### src/rtl/display_scheduler.sv
// rtl/display_scheduler.sv - six-digit display source scheduler (optional macro: LEADING_ZERO_BLANK_EN)
module display_scheduler #(
  parameter int TIME_SECS    = 8,
  parameter int DATE_SECS    = 3,
  parameter int EDIT_TIMEOUT = 10
) (
  input  logic        clk,
  input  logic        rst,
  input  logic        en_1hz,
  input  logic        auto_en,
  input  logic [1:0]  sel,
  input  logic        edit_req,
  input  logic        alarm_on,
  input  logic [23:0] t_digits,
  input  logic [15:0] d_digits,
  input  logic [15:0] a_digits,
  output logic [23:0] dig_out,
  output logic [5:0]  blank,
  output logic [1:0]  src
);

  // S_ASET is the manual alarm-set view: it shows like EDIT but has no timeout
  // and follows sel, so it must not share the sticky EDIT state.
  typedef enum logic [2:0] {
    S_TIME  = 3'd0,
    S_DATE  = 3'd1,
    S_EDIT  = 3'd2,
    S_ALERT = 3'd3,
    S_ASET  = 3'd4
  } state_t;

  localparam logic [4:0] TIME_LAST = 5'(TIME_SECS - 1);
  localparam logic [4:0] DATE_LAST = 5'(DATE_SECS - 1);
  localparam logic [4:0] TMO_LAST  = 5'(EDIT_TIMEOUT - 1);

  state_t      r_state;
  logic [4:0]  r_dwell;
  logic [4:0]  r_tmo;
  logic        r_blink;
  logic        r_auto_prev;
  logic [23:0] r_dig;
  logic [5:0]  r_blank;
  logic [1:0]  r_src;

  state_t      w_state_nxt;
  logic [4:0]  w_dwell_nxt;
  logic [4:0]  w_tmo_nxt;
  logic        w_blink_nxt;
  logic [23:0] w_dig_nxt;
  logic [5:0]  w_blank_nxt;
  logic [1:0]  w_src_nxt;

  // Next-state and counter logic, priority ALERT > EDIT > auto/manual
  always_comb begin
    w_state_nxt = r_state;
    w_dwell_nxt = r_dwell;
    w_tmo_nxt   = r_tmo;
    w_blink_nxt = 1'b0;
    if (alarm_on) begin
      w_state_nxt = S_ALERT;
      w_dwell_nxt = 5'd0;
      w_tmo_nxt   = 5'd0;
      if (r_state == S_ALERT) begin
        w_blink_nxt = r_blink ^ en_1hz;
      end
    end else if (r_state == S_ALERT) begin
      w_state_nxt = S_TIME;
      w_dwell_nxt = 5'd0;
      w_tmo_nxt   = 5'd0;
    end else if (edit_req) begin
      w_state_nxt = S_EDIT;
      w_dwell_nxt = 5'd0;
      w_tmo_nxt   = 5'd0;
    end else if (r_state == S_EDIT) begin
      w_dwell_nxt = 5'd0;
      if (en_1hz) begin
        if (r_tmo == TMO_LAST) begin
          w_state_nxt = S_TIME;
          w_tmo_nxt   = 5'd0;
        end else begin
          w_tmo_nxt = r_tmo + 5'd1;
        end
      end
    end else if (auto_en) begin
      w_tmo_nxt = 5'd0;
      if (!r_auto_prev || (r_state == S_ASET)) begin
        // Entering auto mode always restarts the rotation on the time view.
        w_state_nxt = S_TIME;
        w_dwell_nxt = 5'd0;
      end else if (en_1hz) begin
        if (r_state == S_TIME) begin
          if (r_dwell == TIME_LAST) begin
            w_state_nxt = S_DATE;
            w_dwell_nxt = 5'd0;
          end else begin
            w_dwell_nxt = r_dwell + 5'd1;
          end
        end else begin
          if (r_dwell == DATE_LAST) begin
            w_state_nxt = S_TIME;
            w_dwell_nxt = 5'd0;
          end else begin
            w_dwell_nxt = r_dwell + 5'd1;
          end
        end
      end
    end else begin
      w_tmo_nxt   = 5'd0;
      w_dwell_nxt = 5'd0;
      case (sel)
        2'd1:    w_state_nxt = S_DATE;
        2'd2:    w_state_nxt = S_ASET;
        default: w_state_nxt = S_TIME;
      endcase
    end
  end

  // Output layout for the view being entered, so outputs lag inputs by one cycle
  always_comb begin
    w_dig_nxt   = t_digits;
    w_blank_nxt = 6'b000000;
    w_src_nxt   = 2'd0;
    case (w_state_nxt)
      S_DATE: begin
        w_dig_nxt   = {d_digits, 8'h00};
        w_blank_nxt = 6'b000011;
        w_src_nxt   = 2'd1;
`ifdef LEADING_ZERO_BLANK_EN
        w_blank_nxt[5] = (d_digits[15:12] == 4'd0);
`endif
      end
      S_EDIT, S_ASET: begin
        w_dig_nxt   = {a_digits, 8'h00};
        w_blank_nxt = 6'b000011;
        w_src_nxt   = 2'd2;
`ifdef LEADING_ZERO_BLANK_EN
        w_blank_nxt[5] = (a_digits[15:12] == 4'd0);
`endif
      end
      S_ALERT: begin
        w_src_nxt   = 2'd3;
        w_blank_nxt = w_blink_nxt ? 6'b111111 : 6'b000000;
`ifdef LEADING_ZERO_BLANK_EN
        if (!w_blink_nxt) begin
          w_blank_nxt[5] = (t_digits[23:20] == 4'd0);
        end
`endif
      end
      default: begin
`ifdef LEADING_ZERO_BLANK_EN
        w_blank_nxt[5] = (t_digits[23:20] == 4'd0);
`endif
      end
    endcase
  end

  // State, counters and registered outputs
  always_ff @(posedge clk) begin
    if (rst) begin
      r_state     <= S_TIME;
      r_dwell     <= 5'd0;
      r_tmo       <= 5'd0;
      r_blink     <= 1'b0;
      r_auto_prev <= 1'b0;
      r_dig       <= 24'd0;
      r_blank     <= 6'b000000;
      r_src       <= 2'd0;
    end else begin
      r_state     <= w_state_nxt;
      r_dwell     <= w_dwell_nxt;
      r_tmo       <= w_tmo_nxt;
      r_blink     <= w_blink_nxt;
      r_auto_prev <= auto_en;
      r_dig       <= w_dig_nxt;
      r_blank     <= w_blank_nxt;
      r_src       <= w_src_nxt;
    end
  end

  assign dig_out = r_dig;
  assign blank   = r_blank;
  assign src     = r_src;

endmodule

### config.mk
export PLATFORM = asap7
export DESIGN_NAME = display_scheduler
export DESIGN_NICKNAME = d
export VERILOG_FILES = /design/src/rtl/display_scheduler.sv
export SDC_FILE = /design/constraint.sdc
export NUM_CORES = 1
export LEC_CHECK = 0
export ABC_AREA = 0
export BUFFER_PORTS_ARGS = -buffer_cell BUFx2_ASAP7_75t_R
export CAP_MARGIN = 20
export CORE_ASPECT_RATIO = 0.7
export CORE_UTILIZATION = 53
export CORNER = WC
export CTS_CLUSTER_DIAMETER = 20
export DETAILED_ROUTE_END_ITERATION = 8
export PLACE_DENSITY_LB_ADDON = 0.25
export RECOVER_POWER = 50
export SLEW_MARGIN = 25
export SYNTH_ARGS = -nofsm -noshare
export SYNTH_HDL_FRONTEND = slang
export SYNTH_SLANG_ARGS = --single-unit
### constraint.sdc
# times in ps, capacitances in fF
create_clock -name clk -period 1588 [get_ports clk]
set_input_delay 317.6 -clock clk [delete_from_list [all_inputs] [get_ports clk]]
set_output_delay 317.6 -clock clk [all_outputs]
set_load 5 [all_outputs]
; Word level (Yosys, flattened, before mapping)
; Cells that the tools add are included.
[op_classes]
order_cmp = 0
n_mux = 23
n_reduce_logical = 7
shifts = 0
bitwise_logic = 3
multipliers = 0
add_sub_neg = 2
n_eq_ne = 12
n_div = 0
[op_table]
columns = cell, n
row1 = case mux 24 bit (2 select lines), 1
row2 = 2-to-1 mux 3 bit, 12
row3 = 2-to-1 mux 5 bit, 4
row4 = "equality test 3 x 2 -> 1 bit, second input constant", 4
row5 = case mux 6 bit (2 select lines), 1
row6 = "adder 5 x 1 -> 5 bit, second input constant", 2
row7 = OR reduction 7 bit, 1
row8 = "equality test 3 bit, second input constant", 2
row9 = 2-to-1 mux 6 bit, 1
row10 = case mux 2 bit (3 select lines), 1
row11 = case mux 3 bit (2 select lines), 1
row12 = "equality test 5 x 2 -> 1 bit, second input constant", 1
row13 = "equality test 5 x 3 -> 1 bit, second input constant", 1
row14 = "equality test 5 x 4 -> 1 bit, second input constant", 1
row15 = OR reduction 5 bit, 1
row16 = "equality test 3 x 1 -> 1 bit, second input constant", 1
row17 = logical NOT 3 bit, 1
row18 = OR reduction 3 bit, 1
row19 = "equality test 2 x 1 -> 1 bit, second input constant", 1
row20 = "equality test 2 bit, second input constant", 1
row21 = 2-to-1 mux 1 bit, 2
row22 = inverter 1 bit, 2
row23 = OR reduction 2 bit, 1
row24 = logical NOT 1 bit, 1
row25 = other kinds (2), 2
[totals]
latchBits = 0
reg_bits = 47
n_memories = 0
ram_bits = 0
out_inout_bits = 32
mem_bits_ro = 0
in_bits = 64
word_cells = 55

; Depth between registers and ports, before layout
; Gate-level depths: netlist of the first run.
[depth]
word_depth = 13
mapped_depth = 10
ltp_nobuf = 7

; Least setup slack after synthesis of the first run
; Ideal clock, no wire load.
[synth_timing]
path_kind = input to register
startpoint = input en_1hz
endpoint = register r_dig[12] (netlist: dig_out[12])
cell_stages = 10
path_buffers = 3
t_arrival_ps = 711.4
path_slack_ps = 846.8
setup_time_ps = 29.9
cell_sequence = BUFx3 INVx2 OR5x1 AND4x1 OR4x1 AND3x1 BUFx6f BUFx3 OR3x1 AOI21x1
[synth_between]
elab_chain_cells = 10
word_cells_on_any_way = 13
cone_classes = eq/ne: 3 / mux: 9 / reduce/logical: 1
[synth_lines]
columns = item, line
row1 = "start, declared", 9  ; input logic en_1hz,
row2 = 2-to-1 mux 3 bit, 90  ; end else if (en_1hz) begin
row3 = 2-to-1 mux 3 bit, 86  ; if (!r_auto_prev || (r_state == S_ASET)) begin
row4 = 2-to-1 mux 3 bit, 84  ; end else if (auto_en) begin
row5 = 2-to-1 mux 3 bit *, 74  ; end else if (r_state == S_EDIT) begin
row6 = 2-to-1 mux 3 bit *, 70  ; end else if (edit_req) begin
row7 = 2-to-1 mux 3 bit *, 66  ; end else if (r_state == S_ALERT) begin
row8 = 2-to-1 mux 3 bit *, 59  ; if (alarm_on) begin
row9 = equality test 3 x 2 -> 1 bit / equality test 3 bit (equally long branches), 123  ; case (w_state_nxt)
row10 = OR reduction 2 bit, 123
row11 = case mux 24 bit (2 select lines) *, 123
row12 = "end signal, assigned", 174  ; r_dig <= w_dig_nxt;
row13 = "end, declared", 41  ; logic [23:0] r_dig;
; Mark *: on every way between the ends. The rest lies on a longest branch, timed or not.
; A chain may end at the register's enable or synchronous reset.

; Worst setup path after layout of the first run
[layout_timing]
startpoint = input en_1hz
endpoint = register r_dig[3] (netlist: dig_out[3])
; The elaborated chain is that of the path after synthesis.

==> impl_summary.log, run 1 <==
INFO  metric worstSetupPathType = in -> reg
INFO  metric finalCriticalPeriod = 805 ps
INFO  metric ctsResizeCount = 0
INFO  metric rsz0062_at_grt = no
INFO  metric total_drc_errors_in_the_routed_layout = 0
INFO  metric run_status = completed
INFO  metric design.die.area = 92.3 µm²
INFO  metric via_count = 2,334
INFO  metric synthDominantCellAreaShare = 41.1%
INFO  metric drt.antenna.violating_nets = 0
INFO  metric ys_top_cells_by_count = INVx1_ASAP7_75t_R, DFFHQNx1_ASAP7_75t_R, OR3x1_ASAP7_75t_R
INFO  metric layout.nets = 402
INFO  metric cell_area_after_synthesis = 30.5 µm²
INFO  metric cts.clk_slew.worst_paths = 52 ps
INFO  metric tns = 0 ps
INFO  metric synth.net_count = 312
INFO  metric tritoncts = done
INFO  metric wire_length_of_the_first_global_routing_pass = 962 µm
INFO  metric regToRegStartpoint = r_dwell[3]
INFO  metric setup.reg_to_reg.worst_slack = 943 ps
INFO  metric grt_pass1_vias = 2,298
INFO  metric cts-root-to-sink-buffers = 2
INFO  metric clock_tree.root_cell = BUFx2_ASAP7_75t_R
INFO  metric post-cts-setup-buffer-count = 0
INFO  metric r2r.worst_path.cells = 8
INFO  metric cts.sink_count = 43
INFO  metric sequential_fraction_of_the_synthesis_area = 41.1%
INFO  metric initial_utilization = 54.4%
INFO  metric post_synth_main_area_contributors = DFFHQNx1_ASAP7_75t_R, INVx1_ASAP7_75t_R, AOI22x1_ASAP7_75t_R, AOI21x1_ASAP7_75t_R, OR3x1_ASAP7_75t_R
INFO  metric finalWeightedCongestion = 0.558
INFO  metric final_min_period_over_clock_period = 50.7%
INFO  metric numPortBuffers = 95
INFO  metric worstSetupEndpoint = dig_out[3]
INFO  metric fraction_of_final_layout_cells_with_drive_strength_greater_than_1 = 38.0%
INFO  metric slew_violations = 0
INFO  metric synth.most_common_cell = INVx1_ASAP7_75t_R
INFO  metric insertedDiodeCount = 0
INFO  metric power_density = 1350 nW/µm²
INFO  metric rr_endpoint = dig_out[0]
INFO  metric most_used_flip_flop_cell_after_synthesis = DFFHQNx1_ASAP7_75t_R
INFO  metric clock-skew-final = 6.91 ps
INFO  metric number_of_core_rows = 23
INFO  metric core-area = 56.0 µm²
INFO  metric hold_violations = 0
INFO  metric tightest_slew = 230 ps
INFO  metric hp-class = reg -> reg
INFO  metric crit_fanout = 35
INFO  metric fmax = 1240 MHz
INFO  metric track_usage = 8.07%
INFO  metric viasPerCell = 6.09
INFO  metric synth_warn = 1
INFO  metric detail_route.wl_per_cell = 1.51 µm
INFO  metric final-setup-viol-count = 0
INFO  metric area_growth_syn_to_layout = 25.4%
INFO  metric total_leakage_power = 452 nW
INFO  metric numCtsBuffers = 5
INFO  metric cts_hold_repair.buffers = 0
INFO  metric grt_remaining_overflow = 0
INFO  metric worstSetupStartpoint = en_1hz
INFO  metric post_route_hold_slack = 104 ps
INFO  metric critical_path.endpoint_type = flop
INFO  metric start_kind = input port
INFO  metric worst_skew_pair.late_latency = 77 ps
INFO  metric place_hpwl = 481 µm
INFO  metric ys_types = 28
INFO  metric drt_first_iter_violations = 33
INFO  metric drt_pre_antenna_iters = 4
INFO  metric worst_ep_arrival_time = 880 ps
INFO  metric critPathRequiredTime = 1662 ps
INFO  metric synth_seq_cells = 43
INFO  metric synth-async-reset-ratio = 0%
INFO  metric detailed_route_wl = 578 µm
INFO  metric design.portCount = 96
INFO  metric relSlewSlack = 28.2%
INFO  metric grt_start_max_net_pins = 36
INFO  metric cap_violations = 0
INFO  metric syn-instance-count = 248
INFO  metric synth.largest_area_cell = DFFHQNx1_ASAP7_75t_R
INFO  metric cts_max_level = 2
INFO  metric avgSynthCellArea = 0.123 µm²
INFO  metric die_h = 8.34 µm
INFO  metric die_w = 11.1 µm
INFO  metric worst_ir_drop_vdd = 0.632 mV
==> cell usage in the layout, fill, tap and decap left out, drive strengths merged, types with 2 or more instances in the layout <==
cell type  netlist  routed
BUF             16     105
OR3             21      21
AO21             2       2
AND3             9       9
XOR2             2       2
OR4              2       2
XNOR2            2       2
NAND2            6       6
OAI21            6       6
AND2            13      13
OR5              2       2
AND4             7       7
AOI21           17      17
AOI22           16      16
OA21             4       4
AND5             2       2
NOR2            13      13
INV             59      59
DFFHQN          43      43
==> final cells by class <==
type                    count  area [µm²]
inverters                  59        2.58
flip-flops and latches     43        12.5
multi-input cells         130        13.9
well taps                  46        1.34
clock buffers               6       0.437
repair buffers             99        7.42
fillers                   335        17.8
==> kinds of logic (layout without fill, tap and decap cells) <==
group | after synthesis | after routing | synth area share, %
XOR/XNOR | 4 | 4 | 2.11
AO/OA/AOI/OAI | 49 | 49 | 20.3
AND/OR/NAND/NOR | 77 | 77 | 23.2
buffers and inverters | 75 | 164 | 13.3
flip-flops | 43 | 43 | 41.1
==> how the worst min path moves through the flow <==
stage / startpoint / end / slack [ps] / cells past startpoint
4_1_cts: r_tmo[1] / r_tmo[1] / 103 / 2
5_1_grt: r_dwell[0] / r_dwell[0] / 109 / 2
2_1_floorplan: r_dwell[0] / r_dwell[0] / 93 / 2
3_3_place_gp: r_dwell[0] / r_dwell[0] / 99 / 2
6_report: r_tmo[1] / r_tmo[1] / 104 / 2
3_5_place_dp: r_dwell[0] / r_dwell[0] / 103 / 2
==> metal layers <==
layer | up-vias | routed length [µm] | global-route usage [%]
M7 | - | 0 | 0
M1 | 977 | - | -
M5 | 0 | 58 | 5.57
M6 | 0 | 0 | 0
M4 | 56 | 71 | 4.52
M2 | 1139 | 218 | 16.8
M3 | 162 | 231 | 13.4
==> per-stage QoR <==
| stage | worst slack (ps) | area, µm² | power [mW] | cells | util, % |
|---|---|---|---|---|---|
| after global placement | 712 | 37.4 | 0.0424 | 375 | 66.8 |
| after detailed placement | 707 | 37.8 | 0.0426 | 377 | 67.5 |
| after global routing | 768 | 38.2 | 0.0532 | 383 | 68.2 |
| after floorplan | 847 | 30.5 | 0.0384 | 248 | - |
| final | 783 | 38.2 | 0.0515 | 383 | 68.2 |
| after CTS | 795 | 38.2 | 0.0519 | 383 | 68.2 |
==> flip-flops by register name, indices dropped and copies added (netlist names) <==
| register | count |
|---|---|
| r_tmo | 5 |
| src | 2 |
| r_dwell | 5 |
| blank | 2 |
| r_blink | 1 |
| r_state | 3 |
| dig_out | 24 |
| r_auto_prev | 1 |
==> critical path, stage by stage <==
cell                 delay [ps]
BUFx2_ASAP7_75t_R            37
INVx1_ASAP7_75t_R            35
OR5x1_ASAP7_75t_R            79
AO221x1_ASAP7_75t_R          56
OAI21x1_ASAP7_75t_R          33
AND3x1_ASAP7_75t_R           43
BUFx2_ASAP7_75t_R           115
NOR3x1_ASAP7_75t_R          105
AND2x2_ASAP7_75t_R           55
==> report_power, final <==
group | total, mW | internal [mW] | switching, mW
clock | 0.0101 | 0.00301 | 0.00703
sequential | 0.0274 | 0.0268 | 0.000483
combinational | 0.0141 | 0.00600 | 0.00774
Note: power is estimated with default switching activity, not from simulation.
==> inputs of run 2 (changes only) <==
- ABC_AREA: 0 -> 1
- clock period: 1588 -> 850 ps (I/O delays scaled with it)
==> run 2 against run 1 <==
Compared with the run above: die area grew 24%; global-route usage shrank 0.19 points; utilization shrank 1.8 points; cell count grew 23%; setup slack lost 540 ps; sequential power grew 86%; worst hold slack lost 3.9 ps; combinational power grew 110%; non-clock buffer count shrank 1; sequential share of layout area shrank 6.7 points; final area grew 26%; clock skew grew 2.4 ps; critical path type is now reg -> reg; critical endpoint is now dig_out[11]; highest routed layer unchanged.
==> impl_summary.log, run 2 <==
INFO  metric post_synth_main_area_contributors = DFFHQNx1_ASAP7_75t_R, NOR2x1_ASAP7_75t_R, INVx1_ASAP7_75t_R, NAND3x1_ASAP7_75t_R, AOI21x1_ASAP7_75t_R
INFO  metric synth_xor_area_share = 0.805% (-1.3 points)
INFO  metric area_growth_syn_to_layout = 20.6%
INFO  metric worstSetupPathType = reg -> reg
INFO  metric fillers = 402 (+20%)
INFO  metric design.portCount = 96 (unchanged)
INFO  metric detail_route.wl_per_cell = 1.53 µm (+1.2%)
INFO  metric fraction_of_the_mapped_netlist_area_in_adder_cells = 0% (unchanged)
INFO  metric tightest_slew = 205 ps (-25.0 ps)
INFO  metric syn-instance-count = 331 (+33%)
INFO  metric finalCriticalPeriod = 604 ps
INFO  metric wire_length_of_the_first_global_routing_pass = 1180 µm (+22%)
INFO  metric flip_flop_count_of_the_largest_register_after_layout = 24 (unchanged)
INFO  metric most_used_flip_flop_cell_after_synthesis = DFFHQNx1_ASAP7_75t_R
INFO  metric initial_utilization = 55.1% (+0.64 points)
INFO  metric drt_first_iter_violations = 40 (+21%)
INFO  metric synth.net_count = 395 (+27%)
INFO  metric synth_seq_cells = 43 (unchanged)
INFO  metric clock-skew-final = 9.27 ps (+2.36 ps)
INFO  metric cap_violations = 0 (unchanged)
INFO  metric tns = 0 ps (unchanged)
INFO  metric grt_remaining_overflow = 0 (unchanged)
INFO  metric detail_route.wirelength.m2 = 282 µm (+29%)
INFO  metric final-setup-viol-count = 0 (unchanged)
INFO  metric synth.largest_area_cell = DFFHQNx1_ASAP7_75t_R
INFO  metric layout.nets = 482 (+20%)
INFO  metric power_density = 2590 nW/µm² (+92%)
INFO  metric sequential_fraction_of_the_synthesis_area = 31.5% (-9.7 points)
INFO  metric insertedDiodeCount = 0 (unchanged)
INFO  metric place_hpwl = 578 µm (+20%)
INFO  metric layout.cells.most_common = BUFx2_ASAP7_75t_R
INFO  metric critical_path.endpoint_type = flop
INFO  metric synth_warn = 1 (unchanged)
INFO  metric tritoncts = done
INFO  metric viasPerCell = 5.85 (-4.0%)
INFO  metric rsz0062_at_grt = no
INFO  metric drt.antenna.violating_nets = 0 (unchanged)
INFO  metric track_usage = 7.88% (-0.19 points)
INFO  metric synth-async-reset-ratio = 0% (unchanged)
INFO  metric cell_area_after_synthesis = 39.9 µm² (+31%)
INFO  metric drt_pre_antenna_iters = 2 (-2)
INFO  metric grt_pass1_vias = 2,649 (+15%)
INFO  metric worst_skew_pair.late_latency = 85 ps (+7 ps)
INFO  metric fraction_of_final_layout_cells_with_drive_strength_greater_than_1 = 35.3% (-2.7 points)
INFO  metric finalWeightedCongestion = 0.537 (-3.8%)
INFO  metric cts.sink_count = 43 (unchanged)
INFO  metric via_count = 2,755 (+18%)
INFO  metric m3_wirelength = 289 µm (+25%)
INFO  metric route.m4.wl = 100 µm (+41%)
INFO  metric numPortBuffers = 95 (unchanged)
INFO  metric crit_fanout = 28 (-20%)
INFO  metric cts_max_level = 2 (unchanged)
INFO  metric detailed_route_wl = 719 µm (+24%)
INFO  metric worst_ep_arrival_time = 683 ps (-196 ps)
INFO  metric cts-root-to-sink-buffers = 2 (unchanged)
INFO  metric layout.cells.most_common_list = BUFx2_ASAP7_75t_R, INVx1_ASAP7_75t_R, NOR2x1_ASAP7_75t_R
INFO  metric final_min_period_over_clock_period = 71.1%
INFO  metric total_drc_errors_in_the_routed_layout = 0 (unchanged)
INFO  metric core-area = 72.4 µm² (+29%)
INFO  metric clock_tree.root_cell = BUFx2_ASAP7_75t_R
INFO  metric grt_start_max_net_pins = 29 (-19%)
INFO  metric synth.most_common_cell = INVx1_ASAP7_75t_R
INFO  metric hp-class = in -> reg
INFO  metric ctsResizeCount = 0 (unchanged)
INFO  metric post-cts-setup-buffer-count = 0 (unchanged)
INFO  metric synth_comb_area_leader = simple AND/OR/NAND/NOR gates
INFO  metric run_status = completed
INFO  metric hold_violations = 0 (unchanged)
INFO  metric post_route_hold_slack = 100 ps (-3.94 ps)
INFO  metric design.die.area = 114 µm² (+24%)
INFO  metric relSlewSlack = 36.1% (+7.8 points)
INFO  metric die_h = 9.26 µm (+11%)
INFO  metric die_w = 12.4 µm (+12%)
INFO  metric worst_ir_drop_vdd = 1.49 mV (+140%)
INFO  metric slew_violations = 0 (unchanged)
INFO  metric cts.clk_slew.worst_paths = 67 ps (+15 ps)
INFO  metric ys_top_cells_by_count = INVx1_ASAP7_75t_R, NOR2x1_ASAP7_75t_R, DFFHQNx1_ASAP7_75t_R
INFO  metric number_of_core_rows = 26 (+13%)
INFO  metric fmax = 1660 MHz
INFO  metric ys_types = 30 (+7.1%)
INFO  metric cts_hold_repair.buffers = 0 (unchanged)
INFO  metric numCtsBuffers = 5 (unchanged)
INFO  metric synth-compound-area-share = 11.3% (-9.0 points)
INFO  metric synthDominantCellAreaShare = 31.5% (-9.7 points)
INFO  metric start_kind = flop
INFO  metric synth_simple_gate_area_share = 41.4% (+18 points)
INFO  metric critPathRequiredTime = 929 ps (-733 ps)
INFO  metric total_leakage_power = 546 nW (+21%)
INFO  metric avgSynthCellArea = 0.120 µm² (-2.0%)
[run 2: final timing paths]
kind	to	cells past startpoint	slack [ps]	from
max	dig_out[11]	11	246	r_state[0]
min	dig_out[0]	2	100	t_digits[0]
max reg2reg	dig_out[11]	11	246	r_state[0]
min reg2reg	r_tmo[4]	2	109	r_tmo[4]
[run 2: cells by family after synthesis]
logic type / after synthesis
compound gates: 40
xor+xnor: 2
buf+inv: 106
flops: 43
simple gates: 140
[run 2: cell type report]
class | count | area (µm²) | area share (%)
clock buffer | 8 | 1.44 | 3.00
timing repair buffer | 98 | 7.39 | 15.4
multi-input combinational | 182 | 21.2 | 44.1
inverter | 88 | 3.99 | 8.31
sequential | 43 | 12.5 | 26.1
tap | 52 | 1.52 | 3.15
[run 2: stage by stage]
step	total power, mW	utilization, %	instances	cell area [µm²]	worst slack [ps]
detailed placement	0.0830	64.1	461	46.4	183
finish	0.125	66.4	471	48.1	246
global placement	0.0828	64.1	461	46.4	195
global route	0.128	66.4	471	48.1	216
CTS	0.125	66.1	469	47.9	246
floorplan	0.0760	-	331	39.9	333
[run 2: where the power goes]
group	switching [mW]	internal, mW
Combinational	0.0179	0.0119
Clock	0.0163	0.0271
Sequential	0.00114	0.0498
[run 2: critical path, stage by stage (launching register included)]
cell                  delay, ps
DFFHQNx1_ASAP7_75t_R        134
NAND2x2_ASAP7_75t_R          44
NOR2x1_ASAP7_75t_R           30
NAND2x1_ASAP7_75t_R          28
NOR2x1_ASAP7_75t_R           27
AOI21x1_ASAP7_75t_R          21
AOI21x1_ASAP7_75t_R          22
OAI21x1_ASAP7_75t_R          90
BUFx5_ASAP7_75t_R           111
NOR2x1_ASAP7_75t_R           36
NOR2x1_ASAP7_75t_R           24
AOI21x1_ASAP7_75t_R          17
[run 2: routing by layer]
metal	global-route usage [%]	up-vias	share of wire, %
M7	0	-	0
M6	0	0	0
M5	3.33	0	6.4
M4	4.02	56	14
M3	13.6	158	40
M2	18.0	1364	39
M1	-	1177	-
==> inputs of run 3 (changes only) <==
- CORE_UTILIZATION: 53 -> 48
- clock period: 850 -> 480 ps (I/O delays scaled with it)
==> run 3 against run 2 <==
Compared with the run above: sequential share of layout area down 1.2 points; register-to-register slack worse by 240 ps; via count is 3.7% higher; critical path depth is the same; worst hold slack got worse by 64 ps; die area increased by 8.4%; final area grew 5.0%; sequential power increased by 77%; non-clock buffer count grew 33; clock skew fell by 3.9 ps; largest power group unchanged.
==> impl_summary.log, run 3 (synthesis gave the netlist of run 2 again) <==
INFO  metric run_status = completed
INFO  metric cts.sink_count = 43 (unchanged)
INFO  metric numPortBuffers = 95 (unchanged)
INFO  metric crit_fanout = 16 (-43%)
INFO  metric numCtsBuffers = 5 (unchanged)
INFO  metric cpMaxStageDelayCell = DFFHQNx1_ASAP7_75t_R
INFO  metric fin_total_pwr = 194 µW (+56%)
INFO  metric worst_skew_pair.late_latency = 82 ps (-2 ps)
INFO  metric worstPathBufferInverterCount = 3 (+2)
INFO  metric place_hpwl = 629 µm (+8.7%)
INFO  metric power.sequential.fraction = 46.5% (+5.5 points)
INFO  metric detail_route.wl_per_cell = 1.48 µm (-3.2%)
INFO  metric switching_share = 32.2% (+3.9 points)
INFO  metric cts.clk_slew.worst_paths = 39 ps (-28 ps)
INFO  metric start_kind = flop
INFO  metric critPathRequiredTime = 537 ps (-392 ps)
INFO  metric layout.cells.most_common = BUFx2_ASAP7_75t_R
INFO  metric placed_cells = 494 (+7.2%)
INFO  metric insertedDiodeCount = 0 (unchanged)
INFO  metric viasPerCell = 5.65 (-3.4%)
INFO  metric relSlewSlack = 37.9% (+1.8 points)
INFO  metric area_growth_syn_to_layout = 26.7%
INFO  metric drt_first_iter_violations = 39 (-2.5%)
INFO  metric crit_path_frequent_cell = NOR2x1_ASAP7_75t_R
INFO  metric die_h = 9.62 µm (+4.0%)
INFO  metric route.m4.wl = 81 µm (-19%)
INFO  metric track_usage = 7.49% (-0.39 points)
INFO  metric cp_cell_sequence = BUFx2 -> AOI211x1 -> NAND2x1 -> AOI21x1 -> BUFx3 -> NOR2x1 -> OAI21x1 -> BUFx6f -> NOR2x1 -> NOR2x1 -> AOI21x1
INFO  metric finalWeightedCongestion = 0.553 (+2.9%)
INFO  metric drt_pre_antenna_iters = 4 (+2)
INFO  metric post_route_hold_slack = 36.5 ps (-64.0 ps)
INFO  metric flip_flop_count_of_the_largest_register_after_layout = 24 (unchanged)
INFO  metric fmax = 2110 MHz (+27%)
INFO  metric rsz0062_at_grt = yes
INFO  metric critical-path-top-delay-family = buffers and inverters
INFO  metric combinationalPowerShare = 30.2% (+5.9 points)
INFO  metric power_report.internal_total = 131 µW (+47%)
INFO  metric hp-class = in -> reg
INFO  metric design.portCount = 96 (unchanged)
INFO  metric total_switching_power = 62.5 µW (+77%)
INFO  metric drt.antenna.violating_nets = 0 (unchanged)
INFO  metric finalCriticalPeriod = 474 ps (-130 ps)
INFO  metric clock_tree.root_cell = BUFx4_ASAP7_75t_R
INFO  metric m3_wirelength = 311 µm (+7.6%)
INFO  metric hold_violations = 0 (unchanged)
INFO  metric cts-root-to-sink-buffers = 2 (unchanged)
INFO  metric tritoncts = done
INFO  metric wire_length_of_the_first_global_routing_pass = 1200 µm (+1.8%)
INFO  metric cts_hold_repair.buffers = 0 (unchanged)
INFO  metric cts_max_level = 2 (unchanged)
INFO  metric total_drc_errors_in_the_routed_layout = 0 (unchanged)
INFO  metric fraction_of_final_layout_cells_with_drive_strength_greater_than_1 = 40.3% (+4.9 points)
INFO  metric layoutNonFillerInstCount = 506 (+7.4%)
INFO  metric detailed_route_wl = 748 µm (+4.0%)
INFO  metric slew_violations = 0 (unchanged)
INFO  metric worstSetupPathType = reg -> reg
INFO  metric initial_utilization = 50.4% (-4.7 points)
INFO  metric via_count = 2,858 (+3.7%)
INFO  metric layout.cells.most_common_list = BUFx2_ASAP7_75t_R, INVx1_ASAP7_75t_R, NOR2x1_ASAP7_75t_R
INFO  metric final-setup-viol-count = 0 (unchanged)
INFO  metric final_min_period_over_clock_period = 98.8% (+28 points)
INFO  metric die_w = 12.9 µm (+4.3%)
INFO  metric total_leakage_power = 587 nW (+7.5%)
INFO  metric core-area = 79.1 µm² (+9.3%)
INFO  metric critical_path.endpoint_type = flop
INFO  metric layout.nets = 515 (+6.8%)
INFO  metric design.die.area = 124 µm² (+8.4%)
INFO  metric setup.reg_to_reg.worst_slack = 6 ps (-240 ps)
INFO  metric detail_route.wirelength.m2 = 314 µm (+11%)
INFO  metric grt_remaining_overflow = 0 (unchanged)
INFO  metric worst_ep_arrival_time = 531 ps (-152 ps)
INFO  metric worst_ir_drop_vdd = 2.21 mV (+49%)
INFO  metric power_density = 3840 nW/µm² (+48%)
INFO  metric number_of_core_rows = 27 (+3.8%)
INFO  metric fillers = 417 (+3.7%)
INFO  metric grt_pass1_vias = 2,776 (+4.8%)
INFO  metric slowest_delay = 116 ps (-18 ps)
INFO  metric cap_violations = 0 (unchanged)
INFO  metric tightest_slew = 199 ps (-5.88 ps)
INFO  metric grt_start_max_net_pins = 21 (-28%)
INFO  metric tns = 0 ps (unchanged)
INFO  metric clock-skew-final = 5.33 ps (-3.93 ps)
INFO  metric power_frac_clock = 23.3% (-11 points)
## run 3: cell types whose count changed in the layout (fill, tap and decap cells not counted)
cell and change:
NAND3x1_ASAP7_75t_R -1, BUFx5_ASAP7_75t_R -1, BUFx10_ASAP7_75t_R -2, INVx3_ASAP7_75t_R +2, BUFx3_ASAP7_75t_R +4, NAND3x2_ASAP7_75t_R +1
BUFx6f_ASAP7_75t_R +9, BUFx2_ASAP7_75t_R +18, BUFx24_ASAP7_75t_R -2, BUFx4_ASAP7_75t_R +5
## run 3: metrics by stage
step | cell area (µm²) | setup WS [ps] | utilization, %
2_1_floorplan | 39.9 | 12.1 | -
3_3_place_gp | 49.4 | -4.33 | 62.4
3_5_place_dp | 49.4 | -6.92 | 62.4
4_1_cts | 50.2 | 2.42 | 63.4
5_1_grt | 50.5 | -12.5 | 63.8
6_report | 50.5 | 5.70 | 63.8
## run 3: layout make-up
cell class | instances | area, µm² | share of cell area [%]
clock buffer | 6 | 0.583 | 1.15
clock inverter | 2 | 0.146 | 0.289
inverter | 88 | 3.99 | 7.91
multi-input combinational | 182 | 21.3 | 42.2
sequential | 43 | 12.5 | 24.8
tap | 54 | 1.57 | 3.12
timing repair buffer | 131 | 10.3 | 20.5
## run 3: what timing repair did
item                                   CTS  global route
endpoints found under the hold margin    0             0
gates cloned                             0             0
setup endpoints to repair                3            16
resized for setup                        0             1
setup buffers                            1             3
pin swaps                                0             1
## run 3: power by group through the flow
stage	combinational (mW)	clock (mW)	sequential, mW
2_1_floorplan	0.0407	0	0.0936
3_3_place_gp	0.0575	0	0.0936
3_5_place_dp	0.0580	0	0.0936
4_1_cts	0.0582	0.0455	0.0903
5_1_grt	0.0613	0.0477	0.0904
6_report	0.0586	0.0452	0.0903
## run 3: worst register-to-register path: stages (launching register included)
cell and delay [ps]:
DFFHQNx1_ASAP7_75t_R 116, BUFx2_ASAP7_75t_R 55, AOI211x1_ASAP7_75t_R 21, NAND2x1_ASAP7_75t_R 28, AOI21x1_ASAP7_75t_R 27, BUFx3_ASAP7_75t_R 36, NOR2x1_ASAP7_75t_R 19, OAI21x1_ASAP7_75t_R 30
BUFx6f_ASAP7_75t_R 50, NOR2x1_ASAP7_75t_R 29, NOR2x1_ASAP7_75t_R 22, AOI21x1_ASAP7_75t_R 18
## run 3: final timing paths
check	endpoint	startpoint	cells past startpoint
setup / recovery	dig_out[10]	r_state[1]	11
hold / removal	dig_out[5]	t_digits[5]	2
setup reg to reg	dig_out[10]	r_state[1]	11
hold reg to reg	r_tmo[4]	r_tmo[4]	2
## run 3: metal layers
| layer | GRT usage (%) | share of wire [%] | up-vias |
|---|---|---|---|
| M3 | 14.0 | 42 | 164 |
| M5 | 2.54 | 5.5 | 0 |
| M1 | - | - | 1243 |
| M2 | 16.7 | 42 | 1403 |
| M4 | 3.35 | 11 | 48 |
| M6 | 0 | 0 | 0 |
| M7 | 0 | 0 | - |
